### src/rtl/decode_pkg.sv
// Shared decode definitions for the multi-issue decode queue.
// Holds the opcode and func codes, the ALU control encoding, the packed
// control word ctrl_t and its width CTRL_W.
// Optional macro MULDIV_DEC_EN adds muldiv/hiloread below userd2 (CTRL_W 18 -> 20).
package decode_pkg;

  // Primary opcodes
  localparam logic [5:0] OP_RTYPE = 6'h00;
  localparam logic [5:0] OP_J     = 6'h02;
  localparam logic [5:0] OP_JAL   = 6'h03;
  localparam logic [5:0] OP_BEQ   = 6'h04;
  localparam logic [5:0] OP_BNE   = 6'h05;
  localparam logic [5:0] OP_ADDI  = 6'h08;
  localparam logic [5:0] OP_ADDIU = 6'h09;
  localparam logic [5:0] OP_SLTI  = 6'h0A;
  localparam logic [5:0] OP_ANDI  = 6'h0C;
  localparam logic [5:0] OP_ORI   = 6'h0D;
  localparam logic [5:0] OP_LW    = 6'h23;
  localparam logic [5:0] OP_SW    = 6'h2B;

  // R-type func codes
  localparam logic [5:0] FN_SLL  = 6'h00;
  localparam logic [5:0] FN_SRL  = 6'h02;
  localparam logic [5:0] FN_SRA  = 6'h03;
  localparam logic [5:0] FN_JR   = 6'h08;
  localparam logic [5:0] FN_ADD  = 6'h20;
  localparam logic [5:0] FN_ADDU = 6'h21;
  localparam logic [5:0] FN_SUB  = 6'h22;
  localparam logic [5:0] FN_SUBU = 6'h23;
  localparam logic [5:0] FN_AND  = 6'h24;
  localparam logic [5:0] FN_OR   = 6'h25;
  localparam logic [5:0] FN_SLT  = 6'h2A;
`ifdef MULDIV_DEC_EN
  localparam logic [5:0] FN_MFHI  = 6'h10;
  localparam logic [5:0] FN_MFLO  = 6'h12;
  localparam logic [5:0] FN_MULT  = 6'h18;
  localparam logic [5:0] FN_MULTU = 6'h19;
  localparam logic [5:0] FN_DIV   = 6'h1A;
  localparam logic [5:0] FN_DIVU  = 6'h1B;
`endif

  typedef enum logic [2:0] {
    ALU_AND = 3'b000,
    ALU_OR  = 3'b001,
    ALU_ADD = 3'b010,
    ALU_SLL = 3'b011,
    ALU_SRL = 3'b100,
    ALU_SRA = 3'b101,
    ALU_SUB = 3'b110,
    ALU_SLT = 3'b111
  } alu_e;

  // Control word, MSB first
  typedef struct packed {
    logic illegal;
    logic memtoreg;
    logic memwrite;
    logic bitshift;
    logic alusrc;
    logic regdst;
    logic regwrite;
    logic jump;
    logic jumpreg;
    logic jumplink;
    alu_e alucontrol;
    logic branchbeq;
    logic branchneq;
    logic userd1;
    logic userd2;
`ifdef MULDIV_DEC_EN
    logic muldiv;
    logic hiloread;
`endif
    logic reserved;
  } ctrl_t;

  localparam int unsigned CTRL_W = $bits(ctrl_t);

endpackage

### src/rtl/slot_decoder.sv
// Combinational decode of one MIPS instruction into a ctrl_t control word.
// Ports: valid_i (slot valid), instr_i (raw instruction), ctrl_o (control word).
// An invalid slot yields all zeros; an unknown opcode/func yields only illegal.
// Macro MULDIV_DEC_EN enables mult/div/mfhi/mflo decode.
module slot_decoder
  import decode_pkg::*;
(
  input  logic        valid_i,
  input  logic [31:0] instr_i,
  output ctrl_t       ctrl_o
);

  logic [5:0] op;
  logic [5:0] fn;
  logic       unused_fields;

  assign op            = instr_i[31:26];
  assign fn            = instr_i[5:0];
  assign unused_fields = ^instr_i[25:6];

  // Decode; userd1/userd2 flag reads of rs/rt
  always_comb begin
    ctrl_t c;
    logic  bad;
    c   = '0;
    bad = 1'b0;
    if (valid_i) begin
      case (op)
        OP_RTYPE: begin
          c.regdst   = 1'b1;
          c.regwrite = 1'b1;
          c.userd1   = 1'b1;
          c.userd2   = 1'b1;
          case (fn)
            FN_SLL: begin c.bitshift = 1'b1; c.userd1 = 1'b0; c.alucontrol = ALU_SLL; end
            FN_SRL: begin c.bitshift = 1'b1; c.userd1 = 1'b0; c.alucontrol = ALU_SRL; end
            FN_SRA: begin c.bitshift = 1'b1; c.userd1 = 1'b0; c.alucontrol = ALU_SRA; end
            FN_JR: begin
              c.regdst   = 1'b0;
              c.regwrite = 1'b0;
              c.userd2   = 1'b0;
              c.jumpreg  = 1'b1;
            end
            FN_ADD, FN_ADDU: c.alucontrol = ALU_ADD;
            FN_SUB, FN_SUBU: c.alucontrol = ALU_SUB;
            FN_AND:          c.alucontrol = ALU_AND;
            FN_OR:           c.alucontrol = ALU_OR;
            FN_SLT:          c.alucontrol = ALU_SLT;
`ifdef MULDIV_DEC_EN
            FN_MULT, FN_MULTU, FN_DIV, FN_DIVU: begin
              c.regdst   = 1'b0;
              c.regwrite = 1'b0;
              c.muldiv   = 1'b1;
            end
            FN_MFHI, FN_MFLO: begin
              c.userd1   = 1'b0;
              c.userd2   = 1'b0;
              c.hiloread = 1'b1;
            end
`endif
            default: bad = 1'b1;
          endcase
        end
        OP_LW: begin
          c.memtoreg = 1'b1; c.alusrc = 1'b1; c.regwrite = 1'b1;
          c.alucontrol = ALU_ADD; c.userd1 = 1'b1;
        end
        OP_SW: begin
          c.memwrite = 1'b1; c.alusrc = 1'b1; c.alucontrol = ALU_ADD;
          c.userd1 = 1'b1; c.userd2 = 1'b1;
        end
        OP_BEQ: begin
          c.branchbeq = 1'b1; c.alucontrol = ALU_SUB; c.userd1 = 1'b1; c.userd2 = 1'b1;
        end
        OP_BNE: begin
          c.branchneq = 1'b1; c.alucontrol = ALU_SUB; c.userd1 = 1'b1; c.userd2 = 1'b1;
        end
        OP_ADDI, OP_ADDIU: begin
          c.alusrc = 1'b1; c.regwrite = 1'b1; c.alucontrol = ALU_ADD; c.userd1 = 1'b1;
        end
        OP_SLTI: begin
          c.alusrc = 1'b1; c.regwrite = 1'b1; c.alucontrol = ALU_SLT; c.userd1 = 1'b1;
        end
        OP_ANDI: begin
          c.alusrc = 1'b1; c.regwrite = 1'b1; c.alucontrol = ALU_AND; c.userd1 = 1'b1;
        end
        OP_ORI: begin
          c.alusrc = 1'b1; c.regwrite = 1'b1; c.alucontrol = ALU_OR; c.userd1 = 1'b1;
        end
        OP_J:   c.jump = 1'b1;
        OP_JAL: begin c.jump = 1'b1; c.jumplink = 1'b1; c.regwrite = 1'b1; end
        default: bad = 1'b1;
      endcase
    end
    // jump covers both direct jumps and jr
    c.jump = c.jump | c.jumpreg;
    if (bad) begin
      c         = '0;
      c.illegal = 1'b1;
    end
    ctrl_o = c;
  end

endmodule

### src/rtl/multi_issue_decode_queue.sv
// In-order queue of decoded instruction bundles for the superscalar front end.
// Ports: clk, reset (async, active-high), flush (sync clear);
//   in_valid/in_ready/in_slot_valid/in_instr  - bundle enqueue, decoded on entry;
//   out_valid/out_ready/out_slot_valid/out_instr/out_ctrl - head bundle to issue;
//   count - occupied entries.
// Macro MULDIV_DEC_EN widens out_ctrl slots to 20 bits with mult/div decode.
module multi_issue_decode_queue
  import decode_pkg::*;
#(
  parameter int unsigned WIDTH = 2,
  parameter int unsigned DEPTH = 4,
  parameter int unsigned IW    = 32
) (
  input  logic                          clk,
  input  logic                          reset,
  input  logic                          flush,
  input  logic                          in_valid,
  output logic                          in_ready,
  input  logic [WIDTH-1:0]              in_slot_valid,
  input  logic [WIDTH*IW-1:0]           in_instr,
  output logic                          out_valid,
  input  logic                          out_ready,
  output logic [WIDTH-1:0]              out_slot_valid,
  output logic [WIDTH*IW-1:0]           out_instr,
  output logic [WIDTH*CTRL_W-1:0]       out_ctrl,
  output logic [$clog2(DEPTH+1)-1:0]    count
);

  localparam int unsigned PW = $clog2(DEPTH);
  localparam int unsigned CW = $clog2(DEPTH+1);

  logic [WIDTH-1:0]        sv_q   [DEPTH];
  logic [WIDTH*IW-1:0]     instr_q[DEPTH];
  logic [WIDTH*CTRL_W-1:0] ctrl_q [DEPTH];

  logic [PW-1:0] wr_ptr_q, wr_ptr_d, rd_ptr_q, rd_ptr_d;
  logic [CW-1:0] count_q, count_d;
  logic [WIDTH*CTRL_W-1:0] dec_ctrl;
  logic push, pop;

  // One decoder per slot
  for (genvar i = 0; i < WIDTH; i++) begin : g_dec
    slot_decoder u_dec (
      .valid_i (in_slot_valid[i]),
      .instr_i (in_instr[i*IW +: 32]),
      .ctrl_o  (dec_ctrl[i*CTRL_W +: CTRL_W])
    );
  end

  assign in_ready  = (count_q < CW'(DEPTH)) && !flush;
  assign out_valid = (count_q != '0);
  assign push      = in_valid && in_ready;
  assign pop       = out_valid && out_ready;

  // Pointer and occupancy next-state; flush wins over push/pop
  always_comb begin
    wr_ptr_d = wr_ptr_q;
    rd_ptr_d = rd_ptr_q;
    count_d  = count_q;
    if (flush) begin
      wr_ptr_d = '0;
      rd_ptr_d = '0;
      count_d  = '0;
    end else begin
      if (push) wr_ptr_d = wr_ptr_q + PW'(1);
      if (pop)  rd_ptr_d = rd_ptr_q + PW'(1);
      if (push && !pop)      count_d = count_q + CW'(1);
      else if (pop && !push) count_d = count_q - CW'(1);
    end
  end

  always_ff @(posedge clk or posedge reset) begin
    if (reset) begin
      wr_ptr_q <= '0;
      rd_ptr_q <= '0;
      count_q  <= '0;
    end else begin
      wr_ptr_q <= wr_ptr_d;
      rd_ptr_q <= rd_ptr_d;
      count_q  <= count_d;
    end
  end

  // Payload storage; contents are only observable through a valid head
  always_ff @(posedge clk) begin
    if (push) begin
      sv_q[wr_ptr_q]    <= in_slot_valid;
      instr_q[wr_ptr_q] <= in_instr;
      ctrl_q[wr_ptr_q]  <= dec_ctrl;
    end
  end

  assign out_slot_valid = out_valid ? sv_q[rd_ptr_q]    : '0;
  assign out_instr      = out_valid ? instr_q[rd_ptr_q] : '0;
  assign out_ctrl       = out_valid ? ctrl_q[rd_ptr_q]  : '0;
  assign count          = count_q;

endmodule

### config.mk
export PLATFORM = ihp-sg13g2
export DESIGN_NAME = multi_issue_decode_queue
export DESIGN_NICKNAME = d
export VERILOG_FILES = /design/src/rtl/decode_pkg.sv /design/src/rtl/slot_decoder.sv /design/src/rtl/multi_issue_decode_queue.sv
export SDC_FILE = /design/constraint.sdc
export NUM_CORES = 1
export LEC_CHECK = 0
export ABC_AREA = 1
export ABC_CLOCK_PERIOD_IN_PS = 1300
export BUFFER_PORTS_ARGS = -buffer_cell sg13g2_buf_2
export CORE_MARGIN = 20
export CORE_UTILIZATION = 30
export CTS_BUF_LIST = sg13g2_buf_4
export DETAILED_ROUTE_END_ITERATION = 8
export GPL_TIMING_DRIVEN = 0
export SYNTH_ARGS = -nofsm -noshare
export SYNTH_HDL_FRONTEND = slang
export SYNTH_SLANG_ARGS = --single-unit
### constraint.sdc
create_clock -name clk -period 1.3 [get_ports clk]
set_clock_uncertainty 0.1 [all_clocks]
set_input_delay 0.065 -clock clk [delete_from_list [all_inputs] [get_ports clk]]
set_output_delay 0.065 -clock clk [all_outputs]
set_load 0.05 [all_outputs]
# ---- After elaboration in Yosys (flattened, before gate mapping)
# Memories as Yosys holds them, arrays and structs flattened.
# Index checks and enable logic that the tools add are counted.
dict set report op_classes {
  n_lt_le_gt_ge 1
  n_eq_ne 42
  n_addsub 4
  n_mux 62
  bitwise 2
  reduce_logical 40
}
# op n
set ops {}
lappend ops {{6-bit equality test, second input constant} 18}
lappend ops {{6-bit by 4-bit equality test with 1-bit output, second input constant} 12}
lappend ops {{64-bit two-way mux} 1}
lappend ops {{6-bit by 2-bit equality test with 1-bit output, second input constant} 8}
lappend ops {{11-bit OR reduction} 4}
lappend ops {{3-bit case mux with 7 select lines} 2}
lappend ops {{18-bit two-way mux} 2}
lappend ops {{36-bit two-way mux} 1}
lappend ops {{1-bit two-way mux} 34}
lappend ops {{16-bit two-way mux} 2}
lappend ops {{3-bit case mux with 5 select lines} 2}
lappend ops {{7-bit OR reduction} 4}
lappend ops {{6-bit by 3-bit equality test with 1-bit output, second input constant} 4}
lappend ops {{6-bit zero test} 4}
lappend ops {{9-bit OR reduction} 2}
lappend ops {{1-bit case mux with 2 select lines} 8}
lappend ops {{2-bit OR reduction} 8}
lappend ops {{2-bit two-way mux} 7}
lappend ops {{3-bit OR reduction} 4}
lappend ops {{3-bit two-way mux} 3}
lappend ops {{4-bit OR reduction} 2}
lappend ops {{3-bit nonzero test} 2}
lappend ops {{1-bit logical AND} 5}
lappend ops {{2-bit by 1-bit adder with 2-bit output, second input constant} 2}
lappend ops {{other kinds (6)} 10}
dict set report word_totals {
  n_memories 3
  inputBits 71
  reg_bits 7
  output_inout_bits 107
  mem_bits_rw 408
  word_cells 157
}
# name words width read_ports rd_ports_with_merged_regs wr line_no
set mem_list {}
lappend mem_list {instr_q 4 64 1 0 1 multi_issue_decode_queue.sv:33} ;# logic [WIDTH*IW-1:0] instr_q[DEPTH];
lappend mem_list {ctrl_q 4 36 1 0 1 multi_issue_decode_queue.sv:34} ;# logic [WIDTH*CTRL_W-1:0] ctrl_q [DEPTH];
lappend mem_list {sv_q 4 2 1 0 1 multi_issue_decode_queue.sv:32} ;# logic [WIDTH-1:0] sv_q [DEPTH];

# ---- Longest topological paths before layout
# Gate-level depths: netlist of run 1.
dict set report depth {
  depth_word 8
  mapped_depth 14
  mapped_depth_nobuf 11
}

# ---- Modules after synthesis
# Synthesis of run 1 repeated with hierarchy kept, for this count alone.
dict set report unflattened {
  cells_unflattened 2479
  hier_area_um2 39954.9
}
# mod area_per_inst_um2 cells_per_inst n_inst seq_area_each_um2
set modules_own_cells {}
lappend modules_own_cells {multi_issue_decode_queue 38249.4 2273 1 20330.4}
lappend modules_own_cells {{slot_decoder (g_dec[0].u_dec)} 867.3 108 1 0.0}
lappend modules_own_cells {{slot_decoder (g_dec[1].u_dec)} 838.3 98 1 0.0}

# ---- Least setup slack after synthesis of run 1
# OpenSTA, ideal clock, no wires.
dict set report synth_timing {
  kind {register to register}
  startpoint {reg count_q[2] (netlist: count[2])}
  endpoint {mem ctrl_q[3][21] in the netlist's numbering}
  arrival_time_ns 1.518
  stages_incl_launch_ff 10
  synth_period_minus_slack_ns 1.740
  path_slack_ns -0.440
  setup_ns 0.122
  path_buffers 4
  t_required_ns 1.078
  path_cell_list {dfrbpq_1 > nor2_1 > and2_1 > buf_2 > inv_1 > nor3_1 > buf_4 > buf_8 > buf_8 > mux2_1}
}
dict set report synth_between {
  elab_chain_cells 5
}
# item line_no
set synth_rtl {}
lappend synth_rtl {{start, declared} multi_issue_decode_queue.sv:37} ;# logic [CW-1:0] count_q, count_d;
lappend synth_rtl {{start signal, assigned} multi_issue_decode_queue.sv:80} ;# count_q <= count_d;
lappend synth_rtl {{3-bit less-than comparator} multi_issue_decode_queue.sv:50} ;# assign in_ready = (count_q < CW'(DEPTH)) && !flush;
lappend synth_rtl {{1-bit logical AND} multi_issue_decode_queue.sv:50}
lappend synth_rtl {{named net in_ready} multi_issue_decode_queue.sv:18} ;# output logic in_ready,
lappend synth_rtl {{1-bit logical AND} multi_issue_decode_queue.sv:52} ;# assign push = in_valid && in_ready;
lappend synth_rtl {{1-bit two-way mux} multi_issue_decode_queue.sv:86} ;# if (push) begin
lappend synth_rtl {{1-bit two-way mux (implied by the code)} multi_issue_decode_queue.sv:89} ;# ctrl_q[wr_ptr_q] <= dec_ctrl;
lappend synth_rtl {{end, declared} multi_issue_decode_queue.sv:34}
# The timed path passes the listed nets, and every way through them passes these cells.

# ---- Worst setup path after layout of run 1
dict set report layout_timing {
  startpoint {reg rd_ptr_q[0]}
  endpoint {out out_ctrl[10]}
}
dict set report layout_between {
  elab_chain_cells 2
}
# item line_no
set layout_rtl {}
lappend layout_rtl {{start, declared} multi_issue_decode_queue.sv:36} ;# logic [PW-1:0] wr_ptr_q, wr_ptr_d, rd_ptr_q, rd_ptr_d;
lappend layout_rtl {{start signal, assigned} multi_issue_decode_queue.sv:79} ;# rd_ptr_q <= rd_ptr_d;
lappend layout_rtl {{memory read 4 x 36 bit} -}
lappend layout_rtl {{36-bit two-way mux} multi_issue_decode_queue.sv:95} ;# assign out_ctrl = out_valid ? ctrl_q[rd_ptr_q] : '0;
lappend layout_rtl {{end, declared} multi_issue_decode_queue.sv:25} ;# output logic [WIDTH*CTRL_W-1:0] out_ctrl,
# No other way between the ends.

==> results.tsv, run 1 <==
metric	value	unit
total of warnings raised by yosys	1	
required time at the endpoint of the critical path	1.13	ns
TritonCTS buffer count	94	
biggest area consumer among synthesized cells	dfrbpq_1	
final core utilization	0.494	
via count of the first global-routing pass	20400	
Worst Path Arrival	1.80	ns
worst min-delay path class	primary input to flop	
die footprint	154000	µm²
combined area of all synthesized cells	37300	µm²
most used standard cell by instance count after synthesis	dfrbpq_1	
drc violations	0	
maximum number of buffers from clock root to sink	3	
leading post-synthesis cells by cell area	dfrbpq_1 53%, a21oi_1 9.4%, o21ai_1 7.5%	
core area	123000	µm²
R2R setup slack	-0.32	ns
total grt overflow	0	
number of cells in the design after placement	3169	
violated checks	max-fanout violations, negative setup slack	
HPWL after detailed placement	84600	µm
total number of nets in the final design	3622	
width of the die	393	µm
path type of the worst setup path	flop to output pin	
tap cell count	0	
power density of the placed cells	955	nW/µm²
total inserted antenna cells	0	
Hold Vio Cnt, Final	0	
clock-pin slew on the worst setup and hold paths	0.05	ns
worst-case setup margin in the final layout	-0.667	ns
Die Height	393	µm
minimum clock period after layout	1.97	ns
number of antenna violations at the first check in global routing	1	
number of vias after detailed routing	20100	
post-route non-filler standard cell count	3598	
dpl ws	-1.17	ns
First DRT Iteration DRCs	1165	
Max transition margin	0.775	
layout cell share with drive strength beyond 1	0.327	
total of buffers placed on input and output ports	155	
result of the run	finished, violations left	
# rows	92	
Area growth, synth to finish	62.3	%
Routed wire per std cell	32.5	µm
maxcap violations	0	
maximum level of the CTS H-tree	4	
kind of start point of the critical path	flop	
share of the synthesized area in the top cell type	0.534	
critical path capture point type	output pin	
number of max-fanout violations in the final report	1	
setup repair after global routing missed its margin	true	
root buffer cell	buf_4	
first-pass GRT wire length	162000	µm
Initial DRT Pass Iterations	4	
Overall Global Routing Usage	0.0944	
final standard cell area without fillers	60600	µm²
Fin Setup TNS	-123.59	ns
Max FO, Critical Path	6	
CTS tree	built	
Distinct cells, synth	32	
DR vias/cell	5.58	
detailed-route wire length	117000	µm
mean instance size in the synthesized netlist	15.2	µm²
worst-case vdd ir drop	31.8	mV
sequential cell area fraction in the yosys report	0.534	
CTS Sinks	407	
final number of max-transition violations	0	
initial cell density of the core	0.305	
flops & latches, synth	407	
final setup violating endpoints	490	
routed wire length on Metal4	4430	µm
Worst-Margin Slew	0.564	ns
RD Place Congestion	0.507	
length of routed wiring on Metal2	58600	µm
instance count of the mapped netlist	2450	
most numerous cell types in the synthesized netlist	407 x dfrbpq_1, 387 x a21oi_1, 310 x o21ai_1	
I/O pin count	178	
later-pin clock latency in the skew report	0.53	ns
Antenna Violating Nets Remaining	0	
static leakage power	4.53	µW
Final period util	1.51	
placed instance area	46100	µm²
Peak Freq	508	MHz
amount of wire on Metal3 after detailed routing	54000	µm
largest net degree at the start of global routing	17	
most common flop cell mapped by yosys	dfrbpq_1	
## registers in the layout (all words and copies together) (netlist names)
signal	cells
instr_q	256
sv_q	8
rd_ptr_q	2
count	3
ctrl_q	136
wr_ptr_q	2
## final cells by class
cell class	instances	area, µm²
Multi-Input combinational cell	1601	15900
Clock buffer	97	1410
Clock inverter	46	281
Inverter	226	1380
Tie cell	402	2920
Sequential cell	407	19900
Fill cell	6738	61900
Buffer	202	5480
Timing Repair Buffer	617	13300
## critical path, stage by stage (launching register included)
cell and delay [ns]:
dfrbpq_2 0.22, buf_8 0.09, buf_16 0.08, buf_16 0.07, buf_16 0.07, buf_16 0.07
buf_16 0.07, buf_1 0.10, buf_16 0.09, o21ai_1 0.16, a21oi_2 0.14, buf_8 0.12
## cell families (layout without fill, tap and decap cells)
group	Yosys count	count (layout)	synth area share
buffers and inverters	440	1188	0.0943
AOI/OAI and AO/OA	704	704	0.172
DFF	407	407	0.534
xor gates and xnor gates	1	1	0.000389
muxes	18	18	0.00875
other	2	402	0.000389
and+or+nand+nor	878	878	0.190
## metal layers
layer | part of all wire | up-vias | track usage
Metal1 | - | 10200 | -
Metal3 | 0.46 | 591 | 0.164
Metal5 | 0.00070 | - | 0
Metal4 | 0.038 | 11 | 0.000653
Metal2 | 0.50 | 9306 | 0.218
## power breakdown
group          internal [µW]  switching (µW)  total (µW)
combinational          13800           13400       27200
sequential             22900            1400       24300
clock                   2870            3480        6350
## cell usage in the layout (no fill, tap or decap), types with 3 or more instances in the layout
cell type | Yosys | final
dfrbpq_1 | 407 | 402
tiehi | 1 | 400
o21ai_1 | 310 | 310
inv_1 | 213 | 229
buf_8 | 13 | 225
a21oi_2 | 1 | 210
nand2_1 | 300 | 195
buf_16 | 1 | 186
a21oi_1 | 387 | 178
nand2b_1 | 176 | 176
dlygate4sd3_1 | 0 | 163
buf_4 | 54 | 147
nor2_2 | 8 | 142
nand3_1 | 125 | 125
nand2_2 | 5 | 110
buf_2 | 36 | 100
nor2_1 | 225 | 91
buf_1 | 110 | 90
inv_2 | 12 | 30
mux2_1 | 18 | 18
nand4_1 | 17 | 17
inv_4 | 1 | 8
nor3_2 | 2 | 5
nor3_1 | 8 | 5
a21o_1 | 5 | 5
dfrbpq_2 | 0 | 5
dlygate4sd2_1 | 0 | 5
inv_8 | 0 | 4
nand3b_1 | 3 | 3
nor2b_2 | 1 | 3
## path summary, 6_finish.rpt
| check | start | end | depth (start not counted) |
|---|---|---|---|
| max in group asynchronous | reset | count[0]$_DFFE_PP0P_ | 3 |
| max | rd_ptr_q[0]$_DFFE_PP0P_ | out_ctrl[10] | 11 |
| min in group asynchronous | reset | count[2]$_DFFE_PP0P_ | 3 |
| min reg2reg | instr_q[1][31]$_DFFE_PP_ | instr_q[1][31]$_DFFE_PP_ | 2 |
| min | in_instr[59] | ctrl_q[2][34]$_DFFE_PP_ | 8 |
| max reg2reg | count[2]$_DFFE_PP0P_ | ctrl_q[0][22]$_DFFE_PP_ | 12 |
## timing repair
action,in CTS,in global routing
hold buffers,134,41
setup endpoints to repair,490,494
resized for setup,755,381
hold endpoints to repair,386,157
setup buffers,61,81
pin swaps,137,114
## through the flow
stage | total power [µW] | hold WS (ns)
6_report | 57900 | 0.0249
3_3_place_gp | 40900 | 0.132
4_1_cts | 55700 | -0.160
3_5_place_dp | 41900 | 0.134
5_1_grt | 60200 | -0.0136
2_1_floorplan | 35900 | 0.0577
Power figures use the tool's default switching activity.
==> run 2: changes to the inputs <==
--- a/config.mk
+++ b/config.mk
@@ -6,7 +6,7 @@
 export NUM_CORES = 1
 export LEC_CHECK = 0
 export ABC_AREA = 1
-export ABC_CLOCK_PERIOD_IN_PS = 1300
+export ABC_CLOCK_PERIOD_IN_PS = 1900
 export BUFFER_PORTS_ARGS = -buffer_cell sg13g2_buf_2
 export CORE_MARGIN = 20
 export CORE_UTILIZATION = 30
==> constraint.sdc (replaced) <==
create_clock -name clk -period 1.9 [get_ports clk]
set_clock_uncertainty 0.1 [all_clocks]
set_input_delay 0.095 -clock clk [delete_from_list [all_inputs] [get_ports clk]]
set_output_delay 0.095 -clock clk [all_outputs]
set_load 0.05 [all_outputs]
==> run 2 against run 1 <==
Effect of this change: the flow finishes with violations (max-fanout violations); routed wire length is 5.6% lower; sequential share of layout area is 6.2 points higher; clock power is 34% lower; clock-buffer cell count stayed put; total power is 38% lower; non-clock buffer count is 146 lower; via count is 3.1% lower; cell count is 4.5% lower; final area is 16% lower.
==> results.tsv, run 2 (synthesis gave the netlist of run 1 again) <==
metric	value	unit	change
first-pass GRT wire length	157000	µm	-3.6%
final number of max-transition violations	0		unchanged
static leakage power	4.83	µW	+6.6%
post-route non-filler standard cell count	3435		-4.5%
Routed wire per std cell	32.2	µm	-1.1%
violated checks	max-fanout violations		
startpoint of the lowest-slack register-to-register path	count[2]$_DFFE_PP0P_		
total inserted antenna cells	0		unchanged
Overall Global Routing Usage	0.0912		-0.00317
CTS tree	built		
Largest regs	instr_q: 256 flops, ctrl_q: 136 flops, sv_q: 8 flops		
via count of the first global-routing pass	19700		-3.2%
Fillers	7529		+12%
width of the die	393	µm	unchanged
largest reg by FF count	instr_q		
setup repair after global routing missed its margin	true		
core area	123000	µm²	unchanged
cell type with the highest occurrence count on the critical path	buf_8		
TritonCTS buffer count	92		-2.1%
top library cells by usage in the layout, fill and taps aside	404 x dfrbpq_1, 400 x tiehi, 310 x o21ai_1		
path type of the worst setup path	flop to output pin		
critical path capture point type	output pin		
Crit path max-delay family	buffers and inverters		
later-pin clock latency in the skew report	0.51	ns	-0.02 ns
Hold Vio Cnt, Final	0		unchanged
Max FO, Critical Path	8		+2
destination of the worst register-to-register timing path	instr_q[3][14]$_DFFE_PP_		
RD Place Congestion	0.518		+2.1%
worst-case vdd ir drop	13.9	mV	-56%
number of vias after detailed routing	19400		-3.1%
drc violations	0		unchanged
Antenna Violating Nets Remaining	0		unchanged
largest stage delay on the critical path	0.23	ns	about the same
number of antenna violations at the first check in global routing	0		-1
root buffer cell	buf_4		
Cell Chain, Critical Path	buf_8 -> buf_16 -> buf_2 -> buf_8 -> nand2b_1 -> nand3_1 -> a21oi_2 -> buf_8		
# rows	92		unchanged
layout cell share with drive strength beyond 1	0.210		-0.118
detailed-route wire length	111000	µm	-5.6%
total of buffers placed on input and output ports	155		unchanged
DR vias/cell	5.66		+1.5%
Area growth, synth to finish	36.7	%	
first element of the critical path	rd_ptr_q[0]$_DFFE_PP0P_		
CP bufs+invs	5		-4
Initial DRT Pass Iterations	5		+1
Peak Freq	527	MHz	
final core utilization	0.417		-0.0779
capturing instance or port of the critical path	out_ctrl[14]		
Worst-Margin Slew	0.491	ns	-0.0730 ns
max FFs per register	256		unchanged
tap cell count	0		unchanged
final setup violating endpoints	0		-100%
required time at the endpoint of the critical path	1.70	ns	+0.57 ns
clock-pin slew on the worst setup and hold paths	0.05	ns	about the same
minimum clock period after layout	1.90	ns	
Worst Path Arrival	1.70	ns	-0.10 ns
Die Height	393	µm	unchanged
R2R setup slack	0.13	ns	+0.45 ns
First DRT Iteration DRCs	1128		-3.2%
Final period util	0.998		
number of cells in the design after placement	3169		unchanged
most common cell after layout, fill and taps aside	dfrbpq_1		
HPWL after detailed placement	85000	µm	+0.52%
maxcap violations	0		unchanged
die footprint	154000	µm²	unchanged
maximum level of the CTS H-tree	4		unchanged
count of cells along the worst register-to-register path	12		unchanged
CTS Sinks	407		unchanged
critical path depth	8		-3
result of the run	finished, violations left		
initial cell density of the core	0.305		unchanged
kind of start point of the critical path	flop		
total number of nets in the final design	3474		-4.1%
number of max-fanout violations in the final report	1		unchanged
Fin Setup TNS	0	ns	+123.59 ns
Max transition margin	0.804		+0.0291
power density of the placed cells	707	nW/µm²	-26%
largest net degree at the start of global routing	17		unchanged
Slowest cell on crit path	dfrbpq_2		
total grt overflow	0		unchanged
I/O pin count	178		unchanged
maximum number of buffers from clock root to sink	3		unchanged
worst min-delay path class	primary input to flop		
run 2: final cells by class:
class / count / area [µm²] / share of cell area
plain buffers: 210 / 3040 / 0.0596
clock buffers: 97 / 1410 / 0.0276
clock inverters: 29 / 172 / 0.00338
inverters: 226 / 1280 / 0.0251
multi-input cells: 1601 / 14500 / 0.285
flip-flops and latches: 407 / 19900 / 0.391
tie cells: 402 / 2920 / 0.0572
repair buffers: 463 / 7720 / 0.151
run 2: power breakdown:
group	total [µW]	internal, µW	switching (µW)
combinational	15400	6920	8490
clock	4170	1930	2240
sequential	16500	15700	833
total	36100	24500	11600
run 2: stage by stage:
step | setup WS [ns] | hold slack [ns] | total power [µW] | cell area (µm²)
CTS | -0.0318 | 0.000910 | 34500 | 48900
detailed placement | -0.578 | 0.172 | 27500 | 42800
finish | 0.00355 | 0.0699 | 36100 | 51000
global route | -0.141 | -0.00589 | 37700 | 51000
global placement | -0.253 | 0.166 | 26800 | 41600
floorplan | 0.160 | 0.0944 | 23400 | 40200
run 2: worst reg2reg max path: stages (launching register included):
cell and delay (ns):
dfrbpq_1 0.21, nor2_1 0.09, and2_1 0.10, buf_2 0.11, inv_1 0.07, nor3_1 0.11, buf_4 0.15, buf_8 0.09
buf_4 0.16, buf_4 0.14, buf_1 0.18, nor2_1 0.07, a21oi_1 0.08
run 2: worst min path at each step:
| stage | depth (start not counted) | endpoint | slack, ns | start |
|---|---|---|---|---|
| 6_report | 4 | instr_q[3][12]$_DFFE_PP_ | 0.07 | in_instr[12] |
| 5_1_grt | 4 | instr_q[1][7]$_DFFE_PP_ | -0.006 | in_instr[7] |
| 4_1_cts | 4 | instr_q[2][47]$_DFFE_PP_ | 0.0009 | in_instr[47] |
| 3_5_place_dp | 3 | instr_q[2][51]$_DFFE_PP_ | 0.17 | in_instr[51] |
| 3_3_place_gp | 3 | instr_q[2][16]$_DFFE_PP_ | 0.17 | in_instr[16] |
| 2_1_floorplan | 2 | instr_q[2][51]$_DFFE_PP_ | 0.09 | in_instr[51] |
run 2: timing repair:
item,CTS,global route
gates cloned,0,0
gates resized for setup,485,256
hold buffers,98,23
pin swaps,29,132
setup buffers,5,18
hold endpoints to repair,354,34
endpoints found under the setup margin,312,309
run 2: layer usage:
metal,wire [µm],global-route usage
Metal2,53100,0.209
Metal4,4570,0.00237
Metal5,663,0.00178
Metal3,52200,0.156
==> run 3: changes to the inputs <==
--- a/config.mk
+++ b/config.mk
@@ -8,6 +8,7 @@
 export ABC_AREA = 1
 export ABC_CLOCK_PERIOD_IN_PS = 1900
 export BUFFER_PORTS_ARGS = -buffer_cell sg13g2_buf_2
+export CORE_ASPECT_RATIO = 1.5
 export CORE_MARGIN = 20
 export CORE_UTILIZATION = 30
 export CTS_BUF_LIST = sg13g2_buf_4
==> run 3 against run 2 <==
Effect of this change: the run still ends with max-fanout violations unresolved; critical path type is now primary input to flop; final area decreased by 2.4%; sequential cell count unchanged; cell count decreased by 0.79%; via count increased by 0.33%; non-clock buffer count decreased by 33; critical path depth increased by 7; maximum frequency increased by 4.8%; core utilization decreased by 1.1 points; highest routed layer unchanged; die area increased by 0.38%; largest power group unchanged; global-route usage decreased by 0.20 points.
==> results.tsv, run 3 (synthesis gave the netlist of run 1 again) <==
metric	value	unit	change
result of the run	finished, violations left		
violated checks	max-fanout violations		
final number of max-transition violations	0		unchanged
First DRT Iteration DRCs	1311		+16%
worst min-delay path class	primary input to flop		
later-pin clock latency in the skew report	0.47	ns	-0.04 ns
Max FO, Critical Path	8		unchanged
minimum clock period after layout	1.81	ns	-0.0866 ns
clock group share of total power	0.119		+0.003
maximum number of buffers from clock root to sink	3		unchanged
via count of the first global-routing pass	19100		-2.9%
Worst Path Arrival	2.08	ns	+0.38 ns
Comb power frac	0.416		-0.011
Final period util	0.953		-0.0456
setup repair after global routing missed its margin	true		
Crit path max-delay family	buffers and inverters		
tap cell count	0		unchanged
total grt overflow	0		unchanged
largest net degree at the start of global routing	17		unchanged
required time at the endpoint of the critical path	2.17	ns	+0.47 ns
Die Height	472	µm	+20%
HPWL after detailed placement	84400	µm	-0.75%
first-pass GRT wire length	153000	µm	-2.4%
sequential cell fraction of total power	0.465		+0.008
final setup violating endpoints	0		unchanged
kind of start point of the critical path	primary input		
static leakage power	4.87	µW	+0.87%
final-layout worst hold slack	0.0619	ns	-0.00801 ns
initial cell density of the core	0.304		-0.000716
CP bufs+invs	6		+1
top library cells by usage in the layout, fill and taps aside	404 x dfrbpq_1, 400 x tiehi, 310 x o21ai_1		
placed instance area	42800	µm²	unchanged
start point of the worst min-delay path	in_instr[22]		
CTS tree	built		
Routed wire per std cell	31.6	µm	-1.8%
Overall Global Routing Usage	0.0892		-0.00203
TritonCTS buffer count	85		-7.6%
RD Place Congestion	0.501		-3.3%
terminating pin of the worst hold path	instr_q[2][22]$_DFFE_PP_		
Area growth, synth to finish	33.5	%	
total of buffers placed on input and output ports	155		unchanged
most common cell after layout, fill and taps aside	dfrbpq_1		
Cell Chain, Critical Path	dlygate4sd3_1 -> buf_2 -> nor2_1 -> nand3_1 -> nor2_2 -> nor2_1 -> nand2_1 -> nor2_1 -> nor2_1 -> buf_4 -> buf_1 -> buf_8 -> buf_1 -> nand4_1 -> nand2_1		
clock-pin slew on the worst setup and hold paths	0.05	ns	about the same
die footprint	155000	µm²	+0.38%
Net Switching	11300	µW	-2.3%
detailed-route wire length	108000	µm	-2.5%
destination of the worst register-to-register timing path	instr_q[1][52]$_DFFE_PP_		
share of total power consumed by net switching	0.319		-0.00192
final core utilization	0.406		-0.0109
Peak Freq	553	MHz	+4.8%
Hold Vio Cnt, Final	0		unchanged
Largest regs	instr_q: 256 flops, ctrl_q: 136 flops, sv_q: 8 flops		
internal power consumption	24200	µW	-1.5%
worst-case setup margin in the final layout	0.0901	ns	+0.0866 ns
startpoint of the lowest-slack register-to-register path	count[2]$_DFFE_PP0P_		
core area	123000	µm²	+0.24%
largest reg by FF count	instr_q		
total inserted antenna cells	0		unchanged
R2R setup slack	0.13	ns	about the same
number of max-fanout violations in the final report	1		unchanged
CTS Sinks	407		unchanged
number of vias after detailed routing	19500		+0.33%
DR vias/cell	5.72		+1.1%
drc violations	0		unchanged
final standard cell area without fillers	49800	µm²	-2.4%
root buffer cell	buf_4		
maxcap violations	0		unchanged
power density of the placed cells	712	nW/µm²	+0.67%
I/O pin count	178		unchanged
number of antenna violations at the first check in global routing	1		+1
Max transition margin	0.863		+0.0591
Design Power	35500	µW	-1.7%
Fillers	7725		+2.6%
largest stage delay on the critical path	0.40	ns	+0.17 ns
count of cells along the worst register-to-register path	10		-2
worst-case vdd ir drop	13.0	mV	-6.5%
Antenna Violating Nets Remaining	0		unchanged
path type of the worst setup path	primary input to flop		
# rows	113		+23%
critical path capture point type	flop		
total number of nets in the final design	3434		-1.2%
cell type with the highest occurrence count on the critical path	nor2_1		
max FFs per register	256		unchanged
Worst-Margin Slew	0.343	ns	-0.148 ns
width of the die	328	µm	-16%
Initial DRT Pass Iterations	5		unchanged
layout cell share with drive strength beyond 1	0.202		-0.00714
dpl ws	-0.607	ns	-0.0285 ns
Worst Hold Depth	4		unchanged
Slowest cell on crit path	dlygate4sd3_1		
maximum level of the CTS H-tree	4		unchanged
[run 3: changes by cell type in the layout (fill, tap and decap cells not counted), moves of 4 or more]
cell | previous run | this run
buf_2 | 157 | 149
buf_8 | 164 | 155
a21oi_2 | 129 | 99
inv_4 | 2 | 6
a21oi_1 | 259 | 289
dlygate4sd3_1 | 121 | 92
buf_4 | 195 | 223
buf_16 | 29 | 12
[run 3: timing repair]
| item | 4_1_cts | 5_1_grt |
|---|---|---|
| setup buffers | 13 | 10 |
| hold endpoints to repair | 347 | 19 |
| pin swaps | 14 | 88 |
| setup endpoints to repair | 315 | 288 |
| gates resized for setup | 385 | 274 |
| hold buffers | 73 | 19 |
[run 3: worst max path at each step]
stage	from	to	slack, ns	depth (start not counted)
2_1_floorplan	count[2]$_DFFE_PP0P_	ctrl_q[3][21]$_DFFE_PP_	0.16	9
3_3_place_gp	rd_ptr_q[0]$_DFFE_PP0P_	out_ctrl[13]	-0.17	6
3_5_place_dp	rd_ptr_q[0]$_DFFE_PP0P_	out_ctrl[3]	-0.61	9
4_1_cts	rd_ptr_q[1]$_DFFE_PP0P_	out_instr[48]	0.0001	8
5_1_grt	rd_ptr_q[0]$_DFFE_PP0P_	out_instr[37]	-0.08	9
6_report	in_instr[37]	ctrl_q[1][29]$_DFFE_PP_	0.09	15
[run 3: power groups by stage]
stage / logic, µW / registers (µW) / clock network [µW]
finish: 14800 / 16500 / 4220
global route: 15800 / 16700 / 4580
CTS: 13000 / 16500 / 4230
detailed placement: 10800 / 16600 / 0
global placement: 10300 / 16600 / 0
floorplan: 6940 / 16400 / 0
[run 3: per-stage QoR]
step                std cells  setup TNS, ns
floorplan                2850              0
global placement         3005          -2.01
detailed placement       3169         -58.86
CTS                      3383              0
global route             3408          -1.38
finish                   3408              0
[run 3: layer usage]
| metal | global-route usage | vias to the layer above | wire [µm] |
|---|---|---|---|
| Metal5 | 0.000243 | - | 20 |
| Metal4 | 0.00772 | 6 | 7010 |
| Metal3 | 0.131 | 641 | 44000 |
| Metal2 | 0.229 | 9084 | 56700 |
| Metal1 | - | 9777 | - |
[run 3: worst min-delay path, delay by kind of cell]
family	cells	cell delay (ns)
compound gates	1	0.04
buf+inv	2	0.44
simple gates	1	0.04
[run 3: layout make-up]
| cell class | instances | area, µm² | area share |
|---|---|---|---|
| repair buffers | 431 | 6730 | 0.135 |
| clock buffers | 97 | 1410 | 0.0283 |
| flip-flops and latches | 407 | 19900 | 0.400 |
| clock inverters | 35 | 225 | 0.00452 |
| multi-input cells | 1601 | 14400 | 0.289 |
| tie cells | 402 | 2920 | 0.0586 |
| inverters | 226 | 1270 | 0.0256 |
| plain buffers | 209 | 2920 | 0.0586 |
